### config.mk
export PLATFORM = asap7
export DESIGN_NAME = alu_bitop_seq_flat
export DESIGN_NICKNAME = d
export VERILOG_FILES = /design/src/rtl/alu_pkg.sv /design/src/rtl/alu_bitop_seq_if.sv /design/src/rtl/alu_bitop_seq_dec.sv /design/src/rtl/alu_bitop_seq.sv /design/src/flat_wrapper.sv
export SDC_FILE = /design/constraint.sdc
export NUM_CORES = 1
export LEC_CHECK = 0
export BUFFER_PORTS_ARGS = -buffer_cell BUFx2_ASAP7_75t_R
export CAP_MARGIN = 10
export CORE_MARGIN = 0.5
export CORE_UTILIZATION = 54
export CORNER = BC
export DETAILED_ROUTE_END_ITERATION = 8
export PLACE_DENSITY = 0.92
export SLEW_MARGIN = 20
export SYNTH_ARGS = -nofsm -noshare
export SYNTH_HDL_FRONTEND = slang
export SYNTH_SLANG_ARGS = --single-unit
### constraint.sdc
# times in ps, capacitances in fF
create_clock -name clk -period 180 [get_ports clk]
set_input_delay 36 -clock clk [delete_from_list [all_inputs] [get_ports clk]]
set_output_delay 36 -clock clk [all_outputs]
set_load 1 [all_outputs]
### src/rtl/alu_pkg.sv
// Shared encodings for the CB-prefix BIT/RES/SET micro-sequencer.
// ALU control line layout, per-op constants and sequencer states.
package alu_pkg;

  typedef struct packed {
    logic [2:0] bs;
    logic [7:0] op;
    logic [1:0] sh;
    logic [1:0] oe;
    logic       la;
    logic       lb;
    logic       r;
    logic       s;
    logic       v;
    logic       ne;
    logic       ci;
    logic       l;
    logic       h;
  } alu_line_t;

  localparam logic [1:0] OE_NONE = 2'd0;
  localparam logic [1:0] BS_OE   = 2'd1;
  localparam logic [1:0] SH_OE   = 2'd2;
  localparam logic [1:0] RES_OE  = 2'd3;

  localparam logic BUS_LD = 1'b1;
  localparam logic NO_LD  = 1'b0;

  localparam logic [1:0] NO_SH = 2'd0;

  localparam alu_line_t ALU_NOP = '0;

  typedef enum logic [1:0] {
    BITOP_BIT = 2'b01,
    BITOP_RES = 2'b10,
    BITOP_SET = 2'b11
  } bitop_e;

  // {r,s,v,ne,ci}
  typedef struct packed {
    logic r;
    logic s;
    logic v;
    logic ne;
    logic ci;
  } bitop_k_t;

  localparam bitop_k_t BITOP_SET_L1 = 5'b11100;
  localparam bitop_k_t BITOP_SET_L2 = 5'b11100;
  localparam bitop_k_t BITOP_RES_L1 = 5'b10110;
  localparam bitop_k_t BITOP_RES_L2 = 5'b10110;
  localparam bitop_k_t BITOP_BIT_L1 = 5'b00100;
  localparam bitop_k_t BITOP_BIT_L2 = 5'b00100;

  typedef enum logic [2:0] {
    S_IDLE,
    S_L0,
    S_L1,
    S_L2,
    S_DONE
  } state_e;

  function automatic bitop_k_t bitop_k(
    input bitop_e k,
    input logic   l2
  );
    bitop_k_t p;
    unique case (k)
      BITOP_SET: p = l2 ? BITOP_SET_L2 : BITOP_SET_L1;
      BITOP_RES: p = l2 ? BITOP_RES_L2 : BITOP_RES_L1;
      default:   p = l2 ? BITOP_BIT_L2 : BITOP_BIT_L1;
    endcase
    return p;
  endfunction

  function automatic alu_line_t ctl_sel(
    input logic [2:0] b
  );
    alu_line_t c;
    c    = ALU_NOP;
    c.bs = b;
    c.oe = BS_OE;
    c.lb = BUS_LD;
    return c;
  endfunction

  function automatic alu_line_t ctl_run(
    input bitop_e     k,
    input logic [7:0] a,
    input logic       l2
  );
    alu_line_t c;
    bitop_k_t  p;
    c    = ALU_NOP;
    p    = bitop_k(k, l2);
    c.r  = p.r;
    c.s  = p.s;
    c.v  = p.v;
    c.ne = p.ne;
    c.ci = p.ci;
    c.la = NO_LD;
    c.lb = NO_LD;
    if (!l2) begin
      c.op = a;
      c.sh = NO_SH;
      c.oe = SH_OE;
      c.la = BUS_LD;
      c.l  = 1'b1;
      c.h  = 1'b0;
    end else begin
      c.oe = RES_OE;
      c.l  = 1'b0;
      c.h  = 1'b1;
    end
    return c;
  endfunction

endpackage

### src/rtl/alu_bitop_seq_if.sv
// Request/response bundle between the CB-op issuer and the sequencer.
// master = issuer side, slave = sequencer side.
interface alu_bitop_seq_if;
  logic       in_valid;
  logic       in_ready;
  logic [7:0] opcode;
  logic [7:0] operand;
  logic [3:0] flags_in;
  logic       out_valid;
  logic [7:0] out_data;
  logic       out_we;
  logic [2:0] out_reg;
  logic [3:0] out_flags;
  logic       illegal;

  modport master (
    output in_valid, opcode, operand, flags_in,
    input  in_ready, out_valid, out_data,
    input  out_we, out_reg, out_flags, illegal
  );

  modport slave (
    input  in_valid, opcode, operand, flags_in,
    output in_ready, out_valid, out_data,
    output out_we, out_reg, out_flags, illegal
  );
endinterface

### src/rtl/alu_bitop_seq_dec.sv
// CB opcode decoder: op class, bit index, register index.
// opcode[7:6]==00 is not a bit op and is flagged illegal.
module alu_bitop_seq_dec
  import alu_pkg::*;
(
  input  logic [7:0] opcode,
  output bitop_e     kind,
  output logic [2:0] bit_sel,
  output logic [2:0] reg_sel,
  output logic       illegal
);

  assign bit_sel = opcode[5:3];
  assign reg_sel = opcode[2:0];

  always_comb begin
    kind    = BITOP_BIT;
    illegal = 1'b0;
    unique case (1'b1)
      (opcode[7:6] == 2'b01): kind = BITOP_BIT;
      (opcode[7:6] == 2'b10): kind = BITOP_RES;
      (opcode[7:6] == 2'b11): kind = BITOP_SET;
      default:                illegal = 1'b1;
    endcase
  end

endmodule

### src/rtl/alu_bitop_seq.sv
// BIT/RES/SET micro-sequencer driving the ALU control line for 3 cycles.
// ALU_BITOP_OVERLAP_EN: accept a new op in DONE (issue every 4 cycles).
module alu_bitop_seq
  import alu_pkg::*;
(
  input  logic            clk,
  input  logic            nreset,
  alu_bitop_seq_if.slave  bus,
  output alu_line_t       alu_ctl,
  input  logic [7:0]      alu_result,
  input  logic            alu_zero
);

  state_e     state;
  bitop_e     kind_q;
  logic [7:0] opnd_q;
  logic [3:0] flg_q;
  logic [2:0] reg_q;

  logic       out_valid;
  logic [7:0] out_data;
  logic       out_we;
  logic [2:0] out_reg;
  logic [3:0] out_flags;
  logic       illegal;

  bitop_e     d_kind;
  logic [2:0] d_bit;
  logic [2:0] d_reg;
  logic       d_ill;
  logic       in_ready;
  logic       accept;

  alu_bitop_seq_dec u_dec (
    .opcode  (bus.opcode),
    .kind    (d_kind),
    .bit_sel (d_bit),
    .reg_sel (d_reg),
    .illegal (d_ill)
  );

`ifdef ALU_BITOP_OVERLAP_EN
  assign in_ready = (state == S_IDLE) || (state == S_DONE);
`else
  assign in_ready = (state == S_IDLE);
`endif

  assign accept = bus.in_valid & in_ready;

  assign bus.in_ready  = in_ready;
  assign bus.out_valid = out_valid;
  assign bus.out_data  = out_data;
  assign bus.out_we    = out_we;
  assign bus.out_reg   = out_reg;
  assign bus.out_flags = out_flags;
  assign bus.illegal   = illegal;

  always_ff @(posedge clk or negedge nreset) begin
    if (!nreset) begin
      state     <= S_IDLE;
      alu_ctl   <= ALU_NOP;
      out_valid <= 1'b0;
      out_we    <= 1'b0;
      illegal   <= 1'b0;
      out_data  <= 8'h00;
      out_flags <= 4'h0;
      out_reg   <= 3'd0;
      kind_q    <= BITOP_BIT;
      opnd_q    <= 8'h00;
      flg_q     <= 4'h0;
      reg_q     <= 3'd0;
    end else begin
      out_valid <= 1'b0;
      alu_ctl   <= ALU_NOP;
      unique case (state)
        S_IDLE, S_DONE: begin
          state <= S_IDLE;
          if (accept) begin
            kind_q <= d_kind;
            opnd_q <= bus.operand;
            flg_q  <= bus.flags_in;
            reg_q  <= d_reg;
            if (d_ill) begin
              // Nothing to compute: report straight away.
              state     <= S_DONE;
              out_valid <= 1'b1;
              illegal   <= 1'b1;
              out_we    <= 1'b0;
              out_data  <= 8'h00;
              out_flags <= bus.flags_in;
              out_reg   <= d_reg;
            end else begin
              state   <= S_L0;
              alu_ctl <= ctl_sel(d_bit);
            end
          end
        end
        S_L0: begin
          state   <= S_L1;
          alu_ctl <= ctl_run(kind_q, opnd_q, 1'b0);
        end
        S_L1: begin
          state   <= S_L2;
          alu_ctl <= ctl_run(kind_q, opnd_q, 1'b1);
        end
        S_L2: begin
          state     <= S_DONE;
          out_valid <= 1'b1;
          illegal   <= 1'b0;
          out_reg   <= reg_q;
          if (kind_q == BITOP_BIT) begin
            out_data  <= opnd_q;
            out_we    <= 1'b0;
            out_flags <= {alu_zero, 1'b0, 1'b1, flg_q[0]};
          end else begin
            out_data  <= alu_result;
            out_we    <= 1'b1;
            out_flags <= flg_q;
          end
        end
        default: state <= S_IDLE;
      endcase
    end
  end

endmodule
### src/flat_wrapper.sv
// flat-port wrapper written by rule: the top's interface ports become plain ports
module alu_bitop_seq_flat import alu_pkg::*;
  (clk, nreset, alu_ctl, alu_result, alu_zero, bus_in_valid, bus_opcode, bus_operand, bus_flags_in, bus_in_ready, bus_out_valid, bus_out_data, bus_out_we, bus_out_reg, bus_out_flags, bus_illegal);
  alu_bitop_seq_if bus_i ();
  input  logic clk;
  input  logic nreset;
  output alu_line_t alu_ctl;
  input  logic [7:0] alu_result;
  input  logic alu_zero;
  input wire logic [$bits(bus_i.in_valid)-1:0] bus_in_valid;
  input wire logic [$bits(bus_i.opcode)-1:0] bus_opcode;
  input wire logic [$bits(bus_i.operand)-1:0] bus_operand;
  input wire logic [$bits(bus_i.flags_in)-1:0] bus_flags_in;
  output wire logic [$bits(bus_i.in_ready)-1:0] bus_in_ready;
  output wire logic [$bits(bus_i.out_valid)-1:0] bus_out_valid;
  output wire logic [$bits(bus_i.out_data)-1:0] bus_out_data;
  output wire logic [$bits(bus_i.out_we)-1:0] bus_out_we;
  output wire logic [$bits(bus_i.out_reg)-1:0] bus_out_reg;
  output wire logic [$bits(bus_i.out_flags)-1:0] bus_out_flags;
  output wire logic [$bits(bus_i.illegal)-1:0] bus_illegal;
  assign bus_i.in_valid = bus_in_valid;
  assign bus_i.opcode = bus_opcode;
  assign bus_i.operand = bus_operand;
  assign bus_i.flags_in = bus_flags_in;
  assign bus_in_ready = bus_i.in_ready;
  assign bus_out_valid = bus_i.out_valid;
  assign bus_out_data = bus_i.out_data;
  assign bus_out_we = bus_i.out_we;
  assign bus_out_reg = bus_i.out_reg;
  assign bus_out_flags = bus_i.out_flags;
  assign bus_illegal = bus_i.illegal;
  alu_bitop_seq u_core (.clk(clk), .nreset(nreset), .bus(bus_i), .alu_ctl(alu_ctl), .alu_result(alu_result), .alu_zero(alu_zero));
endmodule
# [After elaboration in Yosys (flattened, before gate mapping)]
# Index checks and enable logic that the tools add are counted.
[totals] mem_bits_rw=0 in_bits=32 elab_cells=72 mem_count=0 latchBits=0 ff_bits=62 out_inout_bits=43 romBits=0
[classes] n_div=0 n_addsub=0 eq_ne=12 shift=0 muxes=29 magnitude_cmp=0 n_reduce_logical=6 n_bitwise=1 mul=0
[op_table] op="case mux 24 bit (3 select lines)" count=1
[op_table] op="2-to-1 mux 24 bit" count=2
[op_table] op="2-to-1 mux 8 bit" count=3
[op_table] op="case mux 8 bit (2 select lines)" count=1
[op_table] op="2-to-1 mux 3 bit" count=4
[op_table] op="2-to-1 mux 4 bit" count=3
[op_table] op="case mux 3 bit (4 select lines)" count=1
[op_table] op="case mux 5 bit (2 select lines)" count=1
[op_table] op="equality test 2 bit, second input constant" count=4
[op_table] op="case mux 4 bit (2 select lines)" count=1
[op_table] op="2-to-1 mux 1 bit" count=7
[op_table] op="equality test 3 x 2 -> 1 bit, second input constant" count=2
[op_table] op="case mux 1 bit (2 select lines)" count=3
[op_table] op="case mux 3 bit (2 select lines)" count=1
[op_table] op="equality test 2 x 1 -> 1 bit, second input constant" count=2
[op_table] op="case mux 2 bit (2 select lines)" count=1
[op_table] op="equality test 3 x 1 -> 1 bit, second input constant" count=1
[op_table] op="equality test 3 bit, second input constant" count=1
[op_table] op="logical NOT 3 bit" count=1
[op_table] op="AND reduction 3 bit" count=1
[op_table] op="OR reduction 3 bit" count=1
[op_table] op="!= test 2 x 1 -> 1 bit, second input constant" count=1
[op_table] op="!= test 2 bit, second input constant" count=1
[op_table] op="AND reduction 2 bit" count=1
[op_table] op="other kinds (3)" count=3

# [Depth between registers and ports, before layout]
# Gate-level depths: netlist (run 1).
[depth] ltp_word=5 mapped_depth=7 mapped_depth_nobuf=5

# [By module]
# From an unflattened synthesis (run 1), not the netlist that was laid out.
[hier_totals] hier_cells=253 area_unflattened_um2=36.931
[modules_own_cells] mod="alu_bitop_seq" n_inst=1 area_per_inst_um2=36.129 cells_each=243 seq_area_each_um2=20.470
[modules_own_cells] mod="alu_bitop_seq_dec" n_inst=1 area_per_inst_um2=0.802 cells_each=10 seq_area_each_um2=0.000

# [Worst setup path before layout (run 1)]
# OpenSTA, ideal clock, no wires.
[synth_timing] path_type="reg2reg" start="register u_core.bus.out_valid (netlist name)" end="register u_core.illegal, in the netlist u_core.bus.illegal" required_ps=165.5 n_path_buf=3 setup_ps=14.5 period_less_slack_ps=165.0 arrival_time_ps=150.4 path_stages_with_launch=8 slack_ps=15.0 path_cell_list="DFFASRHQNx1 -> BUFx6f -> AND3x1 -> BUFx6f -> AND2x4 -> BUFx6f -> AO21x1 -> AND2x4"
[synth_rtl] item="end signal: assignment" line="alu_bitop_seq.sv:64" rtl="illegal <= 1'b0;"
[synth_rtl] item="end signal: assignment" line="alu_bitop_seq.sv:87" rtl="illegal <= 1'b1;"
[synth_rtl] item="end signal: assignment" line="alu_bitop_seq.sv:109" rtl="illegal <= 1'b0;"
[synth_rtl] item="end: declaration" line="alu_bitop_seq.sv:25" rtl="logic illegal;"

==> run_results.csv, run 1 <==
group,metric,value,unit
synth,synth_flop_cell,"DFFASRHQNx1",
synth,async_flop_share,100,%
pwr,power.density,44300,mW/mm^2
synth,synth_cells,249,
final_layout,largest_reg_flops,18,
synth,synth_cell_types,31,
cts,root_buffer,"BUFx2",
timing,tightestPinTransition,70.3,ps
timing,rsz0062_at_grt,"yes",
pwr,p_seq_share,37.4,%
pwr,power.share.clock,9.2,%
floorplan,io_pins,75,
final_layout,n_antenna_cell,0,
timing,skew,4.64,ps
detailed_routing,ant_nets,0,
timing,hold_viol,0,
final_layout,layout.nets,435,
setup_path,crit_type,"reg2reg",
timing,slew_violations,0,
setup_path,r2r_slack,0.4,ps
timing,setup_violations,0,
pwr,p_switching,0.821,mW
global_route,grt_overflow_total,0,
pwr,p_total,2.18,mW
pwr,p_int,1.35,mW
floorplan,die-area,86.4,um^2
detailed_routing,first_pass_iters,3,
final_layout,regMostFlops,"u_core.alu_ctl",
run,drv_cap,0,
floorplan,start_util,55.9,%
run_status,status,"complete, no violations",
cts,clock-sinks,54,
synth,yosysMostFrequentCell,"DFFASRHQNx1",
pwr,cellLeakagePower,22.4,nW
timing,relSlewSlack,78.0,%
setup_path,startpoint,"u_core.alu_ctl[9]",
detailed_routing,route.vias.total,2726,
timing,period_needed,180,ps
floorplan,coreArea,66.5,um^2
place,dp_hpwl,536,um
timing,hold_slack,3.96,ps
synth,syn_area,37.2,um^2
cts,clockBufferDepth,2,
final_layout,top_regs,"u_core.alu_ctl: 18 flops, u_core.bus.out_data: 8 flops, u_core.opnd_q: 8 flops",
pwr,ir_drop,11300,uV
cts,cts_buffers,5,
worst_hold_path,hold_path_class,"in2reg",
detailed_routing,wl_per_cell,1.63,um
detailed_routing,wl,757,um
synth,yosysWarnings,1,
cts,h-tree-depth,2,
cts,clk_latency,43,ps
timing,finalCritPeriodShare,99.8,%
setup_path,end_kind,"register",
global_route,grt_pass1_wl,1110,um
setup_path,reg2reg_to,"u_core.flg_q[2]",
setup_path,setup.worst_path.end,"u_core.flg_q[2]",
synth,yosysTopAreaCellShare,55.1,%
detailed_routing,drtIter0Drc,75,
timing,tns,0,ps
setup_path,cp_max_fo,19,
detailed_routing,via_per_inst,5.88,
pwr,p_sw_share,37.7,%
worst_hold_path,worst_hold_path.num_cells,2,
setup_path,r2r_cells,6,
pwr,comb_power_share,53.4,%
synth,ys_seq_area_share,55.1,%
setup_path,worstPathArrival,210,ps
global_route,grt_usage,9.99,%
synth,synth.area.top_cells,"DFFASRHQNx1 55%, AO21x1 6.4%, INVx1 5.8%, NOR2x1 4.5%, OA21x2 4.4%",
final_layout,areaGrowthSynthToFinish,32.1,%
detailed_routing,drc,0,
floorplan,rows,30,
setup_path,crit-reg2reg-launch,"u_core.alu_ctl[9]",
synth,synth_area_per_cell,0.149,um^2
global_route,grt_start_max_net_pins,22,
synth,synth_area_leader_cell,"DFFASRHQNx1",
floorplan,die_width,9.30,um
setup_path,cp-start-kind,"register",
place,port-buffer-count,71,
synth,yosys_register_bits,54,
floorplan,die_h,9.30,um
synth,synth_commonest_cells,"54 x DFFASRHQNx1, 49 x INVx1, 27 x AO21x1",
setup_path,required,211,ps
cts,cts_tree,"built",
global_route,grt_pass1_vias,2549,
cts,clkTransAtPathRegs,37,ps
place,place_congestion,0.520,
final_layout,drive_gt1_share,40.3,%
timing,fmax,5.57,GHz
-- worst min-delay path by stage --
stage                                       from                endpoint  slack (ps)
after detailed placement  u_core.bus.out_data[4]  u_core.bus.out_data[4]          39
after CTS                          bus_opcode[4]      u_core.alu_ctl[22]         0.7
final                             bus_operand[7]        u_core.opnd_q[7]           4
after floorplan                           nreset        u_core.kind_q[0]          10
after global routing              bus_operand[7]        u_core.opnd_q[7]           1
after global placement    u_core.bus.out_data[3]  u_core.bus.out_data[3]          39
-- logic make-up (layout without fill, tap and decap cells) --
logic type / Yosys count / count (layout) / share of synthesized area, %
buf+inv: 71 / 171 / 11.3
simple gates: 63 / 63 / 15.8
flops: 54 / 54 / 55.1
xor+xnor: 1 / 1 / 0.432
other cells: 2 / 57 / 0.235
compound gates: 58 / 58 / 17.1
-- layout make-up --
cell class / count / area, um^2
clock buffers: 5 / 0.365
clock inverters: 3 / 0.248
fillers: 291 / 17.4
inverters: 54 / 2.52
multi-input cells: 122 / 12.6
flip-flops and latches: 54 / 20.5
well taps: 60 / 1.75
tie cells: 57 / 2.49
repair buffers: 109 / 8.68
-- stage by stage --
stage	setup WS (ps)	cell area [um^2]	cells	util [%]
2_1_floorplan	15.0	39.6	304	-
3_3_place_gp	13.6	45.9	431	69.1
3_5_place_dp	11.1	45.9	431	69.1
4_1_cts	-0.996	47.4	446	71.3
5_1_grt	-3.98	49.1	464	73.8
6_report	0.440	49.1	464	73.8
-- critical path: stages, from the launching register on --
cell and delay (ps):
DFFASRHQNx1 59, AND3x4 28, BUFx3 17, AND2x6 24, BUFx3 18, NOR2x1 7
AO21x1 12
-- placed cells by master, fill, tap and decap left out, drive strengths merged, types with 3 or more instances in the layout --
cell       synthesis  routed
BUF               17     114
INV               54      57
DFFASRHQN         54      54
TIEHI              1      54
AO21              27      27
NOR2              19      19
OA21              16      16
AND2              11      11
OR3               10      10
AND3               8       8
OAI22              7       7
NAND2              6       6
OR2                4       4
AND4               4       4
OA31               3       3
TIELO              1       3
-- power groups by stage --
stage               Sequential, mW  Clock, mW  Combinational, mW
floorplan                    0.799          0              0.832
global route                 0.825      0.211               1.20
global placement             0.822          0              0.998
detailed placement           0.826          0               1.01
finish                       0.814      0.200               1.16
CTS                          0.811      0.197               1.08
-- repair_timing --
item	CTS	global route
setup buffers	6	8
pin swaps	1	8
setup endpoints to repair	4	17
gates resized for setup	5	9
hold buffers	1	10
endpoints found under the hold margin	18	10
gates cloned	0	0
-- per-layer routing --
layer / wire (um) / up-vias / track usage (%)
M7: 0 / - / 0
M6: 0 / 0 / 0
M5: 44 / 0 / 3.08
M4: 87 / 60 / 2.54
M3: 396 / 220 / 21.5
M2: 229 / 1421 / 21.6
M1: - / 1025 / -
Note: power is estimated with default switching activity, not from simulation.
==> run 2, diff against run 1 <==
--- a/config.mk
+++ b/config.mk
@@ -5,13 +5,13 @@
 export SDC_FILE = /design/constraint.sdc
 export NUM_CORES = 1
 export LEC_CHECK = 0
-export BUFFER_PORTS_ARGS = -buffer_cell BUFx2_ASAP7_75t_R
 export CAP_MARGIN = 10
 export CORE_MARGIN = 0.5
-export CORE_UTILIZATION = 54
+export CORE_UTILIZATION = 60
 export CORNER = BC
 export DETAILED_ROUTE_END_ITERATION = 8
-export PLACE_DENSITY = 0.92
+export DONT_BUFFER_PORTS = 1
+export PLACE_DENSITY = 0.88
 export SLEW_MARGIN = 20
 export SYNTH_ARGS = -nofsm -noshare
 export SYNTH_HDL_FRONTEND = slang
==> run_results.csv, run 2 (synthesized netlist as in run 1, its figures left out) <==
group,metric,value,unit
run_status,status,"complete, no violations",
floorplan,io_pins,75,
detailed_routing,dr_wl_m3,301,um
setup_path,cp_max_fo,4,
floorplan,die_h,8.87,um
timing,fmax,5.72,GHz
floorplan,coreArea,61.3,um^2
final_layout,regMostFlops,"u_core.alu_ctl",
timing,finalCritPeriodShare,97.2,%
cts,clockBufferDepth,2,
cts,h-tree-depth,2,
place,port-buffer-count,0,
place,dp.cells,356,
timing,tns,0,ps
floorplan,start_util,60.6,%
global_route,grt_start_max_net_pins,55,
pwr,p_switching,0.721,mW
floorplan,rows,29,
setup_path,crit_type,"reg2out",
global_route,grt_overflow_total,0,
detailed_routing,wl_per_cell,1.62,um
timing,setup_violations,0,
timing,period_needed,175,ps
detailed_routing,ant_nets,0,
timing,layout_setup_ws,5.06,ps
detailed_routing,drc,0,
detailed_routing,drtIter0Drc,60,
cts,clk_latency,41,ps
final_layout,top_regs,"u_core.alu_ctl: 18 flops, u_core.bus.out_data: 8 flops, u_core.opnd_q: 8 flops",
pwr,p_sw_share,38.0,%
pwr,p_int,1.18,mW
pwr,power.share.clock,10.1,%
cts,cts_tree,"built",
final_layout,layout.cells.non_filler,384,
global_route,grt_pass1_wl,999,um
setup_path,required,144,ps
timing,skew,3.53,ps
setup_path,worstPathArrival,139,ps
place,dp_hpwl,464,um
timing,rsz0062_at_grt,"no",
final_layout,layout_common_cells,"54 x DFFASRHQNx1, 54 x TIEHIx1, 49 x INVx1",
detailed_routing,m4_length,76,um
cts,clock-sinks,54,
floorplan,die-area,78.7,um^2
cts,cts_buffers,5,
timing,tightestPinTransition,188,ps
setup_path,cp-start-kind,"register",
detailed_routing,dr.max_layer_used,"M5",
detailed_routing,wl,623,um
global_route,grt_usage,10.2,%
final_layout,n_antenna_cell,0,
detailed_routing,first_pass_iters,4,
final_layout,drive_gt1_share,26.1,%
timing,hold_viol,0,
global_route,grt_pass1_vias,2240,
setup_path,end_kind,"output port",
detailed_routing,routedLengthm2,211,um
pwr,comb_power_share,47.6,%
floorplan,die_width,8.87,um
timing,relSlewSlack,41.3,%
pwr,power.density,44400,mW/mm^2
final_layout,areaGrowthSynthToFinish,15.1,%
run,drv_cap,0,
cts,root_buffer,"BUFx2",
detailed_routing,route.vias.total,2362,
final_layout,layout.nets,359,
place,preCtsSetupSlack,15.0,ps
place,place_congestion,0.542,
worst_hold_path,hold_path_class,"in2reg",
pwr,p_seq_share,42.2,%
final_layout,largest_reg_flops,18,
pwr,ir_drop,11000,uV
pwr,cellLeakagePower,17.6,nW
cts,clkTransAtPathRegs,32,ps
timing,slew_violations,0,
detailed_routing,via_per_inst,6.15,
-- run 2: area by class of cell --
type	count	area, um^2
Fill cell	322	18.5
Timing Repair Buffer	33	2.65
Tap cell	58	1.69
Sequential cell	54	20.5
Multi-Input combinational cell	122	12.4
Inverter	54	2.48
Tie cell	57	2.49
Clock buffer	6	0.539
-- run 2: worst max-delay path, stage by stage (launching register included) --
cell and delay, ps:
DFFASRHQNx1 50, AND3x2 31, BUFx3 16
-- run 2: routing by layer --
layer	vias to the layer above	global-route usage (%)
M7	-	0
M4	48	3.98
M2	1275	22.5
M3	168	20.3
M6	0	0
M5	0	3.70
M1	871	-
-- run 2: power by group through the flow --
stage | Sequential [mW] | Combinational, mW | Clock [mW]
6_report | 0.802 | 0.905 | 0.192
5_1_grt | 0.811 | 0.945 | 0.204
4_1_cts | 0.801 | 0.901 | 0.194
3_5_place_dp | 0.822 | 0.862 | 0
3_3_place_gp | 0.820 | 0.848 | 0
2_1_floorplan | 0.799 | 0.832 | 0
-- run 2: stage by stage --
step	total power, mW	instance area [um^2]	utilization (%)	hold slack, ps
3_5_place_dp	1.68	40.6	66.2	19.6
6_report	1.90	42.8	69.8	1.94
2_1_floorplan	1.63	39.6	-	10.2
4_1_cts	1.90	42.4	69.2	0.0955
3_3_place_gp	1.67	40.6	66.2	19.9
5_1_grt	1.96	42.8	69.8	0.208
-- run 2: path summary, 6_finish.rpt --
| check | startpoint | slack [ps] | end | depth (start not counted) |
|---|---|---|---|---|
| hold reg to reg | u_core.bus.out_data[6] | 39 | u_core.bus.out_data[6] | 1 |
| setup / recovery | u_core.bus.out_valid | 5 | bus_in_ready | 2 |
| max in group asynchronous | nreset | 95 | u_core.kind_q[0] | 1 |
| setup reg to reg | u_core.alu_ctl[9] | 8 | u_core.bus.out_we | 5 |
| hold / removal | alu_result[1] | 2 | u_core.bus.out_data[1] | 3 |
| min in group asynchronous | nreset | 17 | u_core.bus.out_data[1] | 1 |
-- run 2: timing repair --
item | in CTS | in global routing
setup buffers | 2 | 0
resized for setup | 1 | 0
setup endpoints to repair | 1 | 0
hold buffers | 15 | 5
endpoints found under the hold margin | 68 | 4
==> run 3, diff against run 2 <==
--- a/config.mk
+++ b/config.mk
@@ -7,11 +7,11 @@
 export LEC_CHECK = 0
 export CAP_MARGIN = 10
 export CORE_MARGIN = 0.5
-export CORE_UTILIZATION = 60
+export CORE_UTILIZATION = 45
 export CORNER = BC
 export DETAILED_ROUTE_END_ITERATION = 8
 export DONT_BUFFER_PORTS = 1
-export PLACE_DENSITY = 0.88
+export PLACE_DENSITY = 0.72
 export SLEW_MARGIN = 20
 export SYNTH_ARGS = -nofsm -noshare
 export SYNTH_HDL_FRONTEND = slang
==> run_results.csv, run 3 (synthesized netlist as in run 1, its figures left out) <==
group,metric,value,unit
run_status,status,"complete, no violations",
cts,clkTransAtPathRegs,34,ps
run,drv_cap,0,
detailed_routing,ant_nets,0,
floorplan,rows,33,
timing,rsz0062_at_grt,"yes",
timing,hold_viol,0,
detailed_routing,first_pass_iters,3,
setup_path,r2r_slack,6,ps
global_route,grt_pass1_wl,1010,um
worst_hold_path,worst_hold_path.num_cells,3,
setup_path,crit_slowest_cell,"DFFASRHQNx1",
final_layout,largest_reg_flops,18,
detailed_routing,wl,648,um
pwr,ir_drop,8740,uV
setup_path,cp-start-kind,"register",
final_layout,n_antenna_cell,0,
global_route,grt_overflow_total,0,
global_route,grt_usage,7.99,%
cts,cts_buffers,5,
place,dp_hpwl,495,um
setup_path,end_kind,"output port",
global_route,grt_start_max_net_pins,55,
final_layout,fillers,435,
final_layout,layout.cells.non_filler,409,
setup_path,path_delay_family,"flip-flops",
detailed_routing,drc,0,
setup_path,critPathBufInv,1,
setup_path,r2r_cells,6,
setup_path,slowest_delay,53,ps
final_layout,drive_gt1_share,29.4,%
final_layout,regMostFlops,"u_core.alu_ctl",
floorplan,die_width,10.1,um
timing,slew_violations,0,
detailed_routing,via_per_inst,5.91,
final_layout,layout.nets,374,
final_layout,areaGrowthSynthToFinish,19.7,%
place,place_congestion,0.524,
pwr,power.density,43900,mW/mm^2
global_route,grt_pass1_vias,2199,
setup_path,required,144,ps
detailed_routing,route.vias.total,2417,
detailed_routing,wl_per_cell,1.58,um
worst_hold_path,hold_path_class,"in2reg",
setup_path,cp_max_fo,5,
cts,clock-sinks,54,
cts,cts_tree,"built",
floorplan,start_util,46.3,%
setup_path,startpoint,"u_core.state[1]",
timing,relSlewSlack,41.6,%
cts,clk_latency,44,ps
cts,clockBufferDepth,2,
detailed_routing,drtIter0Drc,31,
timing,skew,5.71,ps
final_layout,top_regs,"u_core.alu_ctl: 18 flops, u_core.bus.out_data: 8 flops, u_core.opnd_q: 8 flops",
setup_path,crit_path_cell_trace,"AND3x4 -> BUFx6f",
setup_path,crit-reg2reg-launch,"u_core.alu_ctl[9]",
setup_path,crit_type,"reg2out",
setup_path,cp.depth,2,
setup_path,reg2reg_to,"u_core.bus.out_flags[2]",
timing,period_needed,175,ps
pwr,cellLeakagePower,18.8,nW
timing,setup_violations,0,
cts,h-tree-depth,2,
floorplan,io_pins,75,
floorplan,die_h,10.1,um
place,post_dp_cell_area,40.8,um^2
setup_path,setup.worst_path.end,"bus_in_ready",
place,port-buffer-count,0,
floorplan,coreArea,80.4,um^2
floorplan,die-area,102,um^2
final_layout,fin_area,44.5,um^2
final_layout,layout_common_cells,"54 x DFFASRHQNx1, 54 x TIEHIx1, 49 x INVx1",
timing,fmax,5.72,GHz
final_layout,final_util,55.4,%
timing,finalCritPeriodShare,97.2,%
setup_path,worstPathArrival,139,ps
place,dp.cells,364,
timing,tightestPinTransition,187,ps
cts,root_buffer,"BUFx2",
run 3: per-stage QoR:
stage | total power [mW] | hold WS (ps) | setup WS [ps] | TNS, ps
after floorplan | 1.63 | 10.2 | 15.0 | 0
after global placement | 1.67 | 19.8 | 16.4 | 0
after detailed placement | 1.68 | 19.7 | 13.9 | 0
after CTS | 1.91 | 0.265 | -0.215 | -0.215
after global routing | 2.02 | 0.234 | -0.889 | -0.889
final | 1.95 | 2.65 | 5.04 | 0
run 3: cell type report:
cell class                      count  area [um^2]  area share (%)
Tie cell                           57         2.49            5.60
Sequential cell                    54         20.5            46.0
Clock inverter                      2        0.160           0.361
Clock buffer                        6        0.437           0.983
Inverter                           54         2.51            5.64
Tap cell                           66         1.92            4.33
Multi-Input combinational cell    123         12.6            28.4
Timing Repair Buffer               47         3.86            8.69
run 3: repair_timing:
item | CTS | global route
endpoints found under the setup margin | 1 | 12
cloned | 0 | 1
hold endpoints to repair | 71 | 10
hold buffers | 19 | 10
setup buffers | 2 | 5
resized for setup | 2 | 6
pin swaps | 0 | 2
run 3: power breakdown:
group          switching, mW  total, mW  leakage [nW]  internal, mW
Clock                  0.141      0.193         0.375        0.0524
Sequential             0.118      0.806          6.06         0.688
Combinational          0.488      0.956          12.4         0.468
run 3: metal layers:
| layer | global-route usage (%) | routed length (um) |
|---|---|---|
| M2 | 17.3 | 221 |
| M3 | 16.0 | 325 |
| M4 | 2.64 | 59 |
| M5 | 3.42 | 42 |
| M6 | 0 | 0 |
| M7 | 0 | 0 |
run 3: worst min path at each step:
stage               slack [ps]                     end            from
finish                       3  u_core.bus.out_data[1]   alu_result[1]
global route               0.2        u_core.opnd_q[3]  bus_operand[3]
CTS                        0.3      u_core.alu_ctl[22]   bus_opcode[4]
detailed placement          20      u_core.alu_ctl[22]          nreset
global placement            20      u_core.alu_ctl[23]          nreset
floorplan                   10        u_core.kind_q[0]          nreset
run 3: worst min-delay path: stages:
cell and delay [ps]:
INVx1 3, OA21x2 15, OAI22x1 6
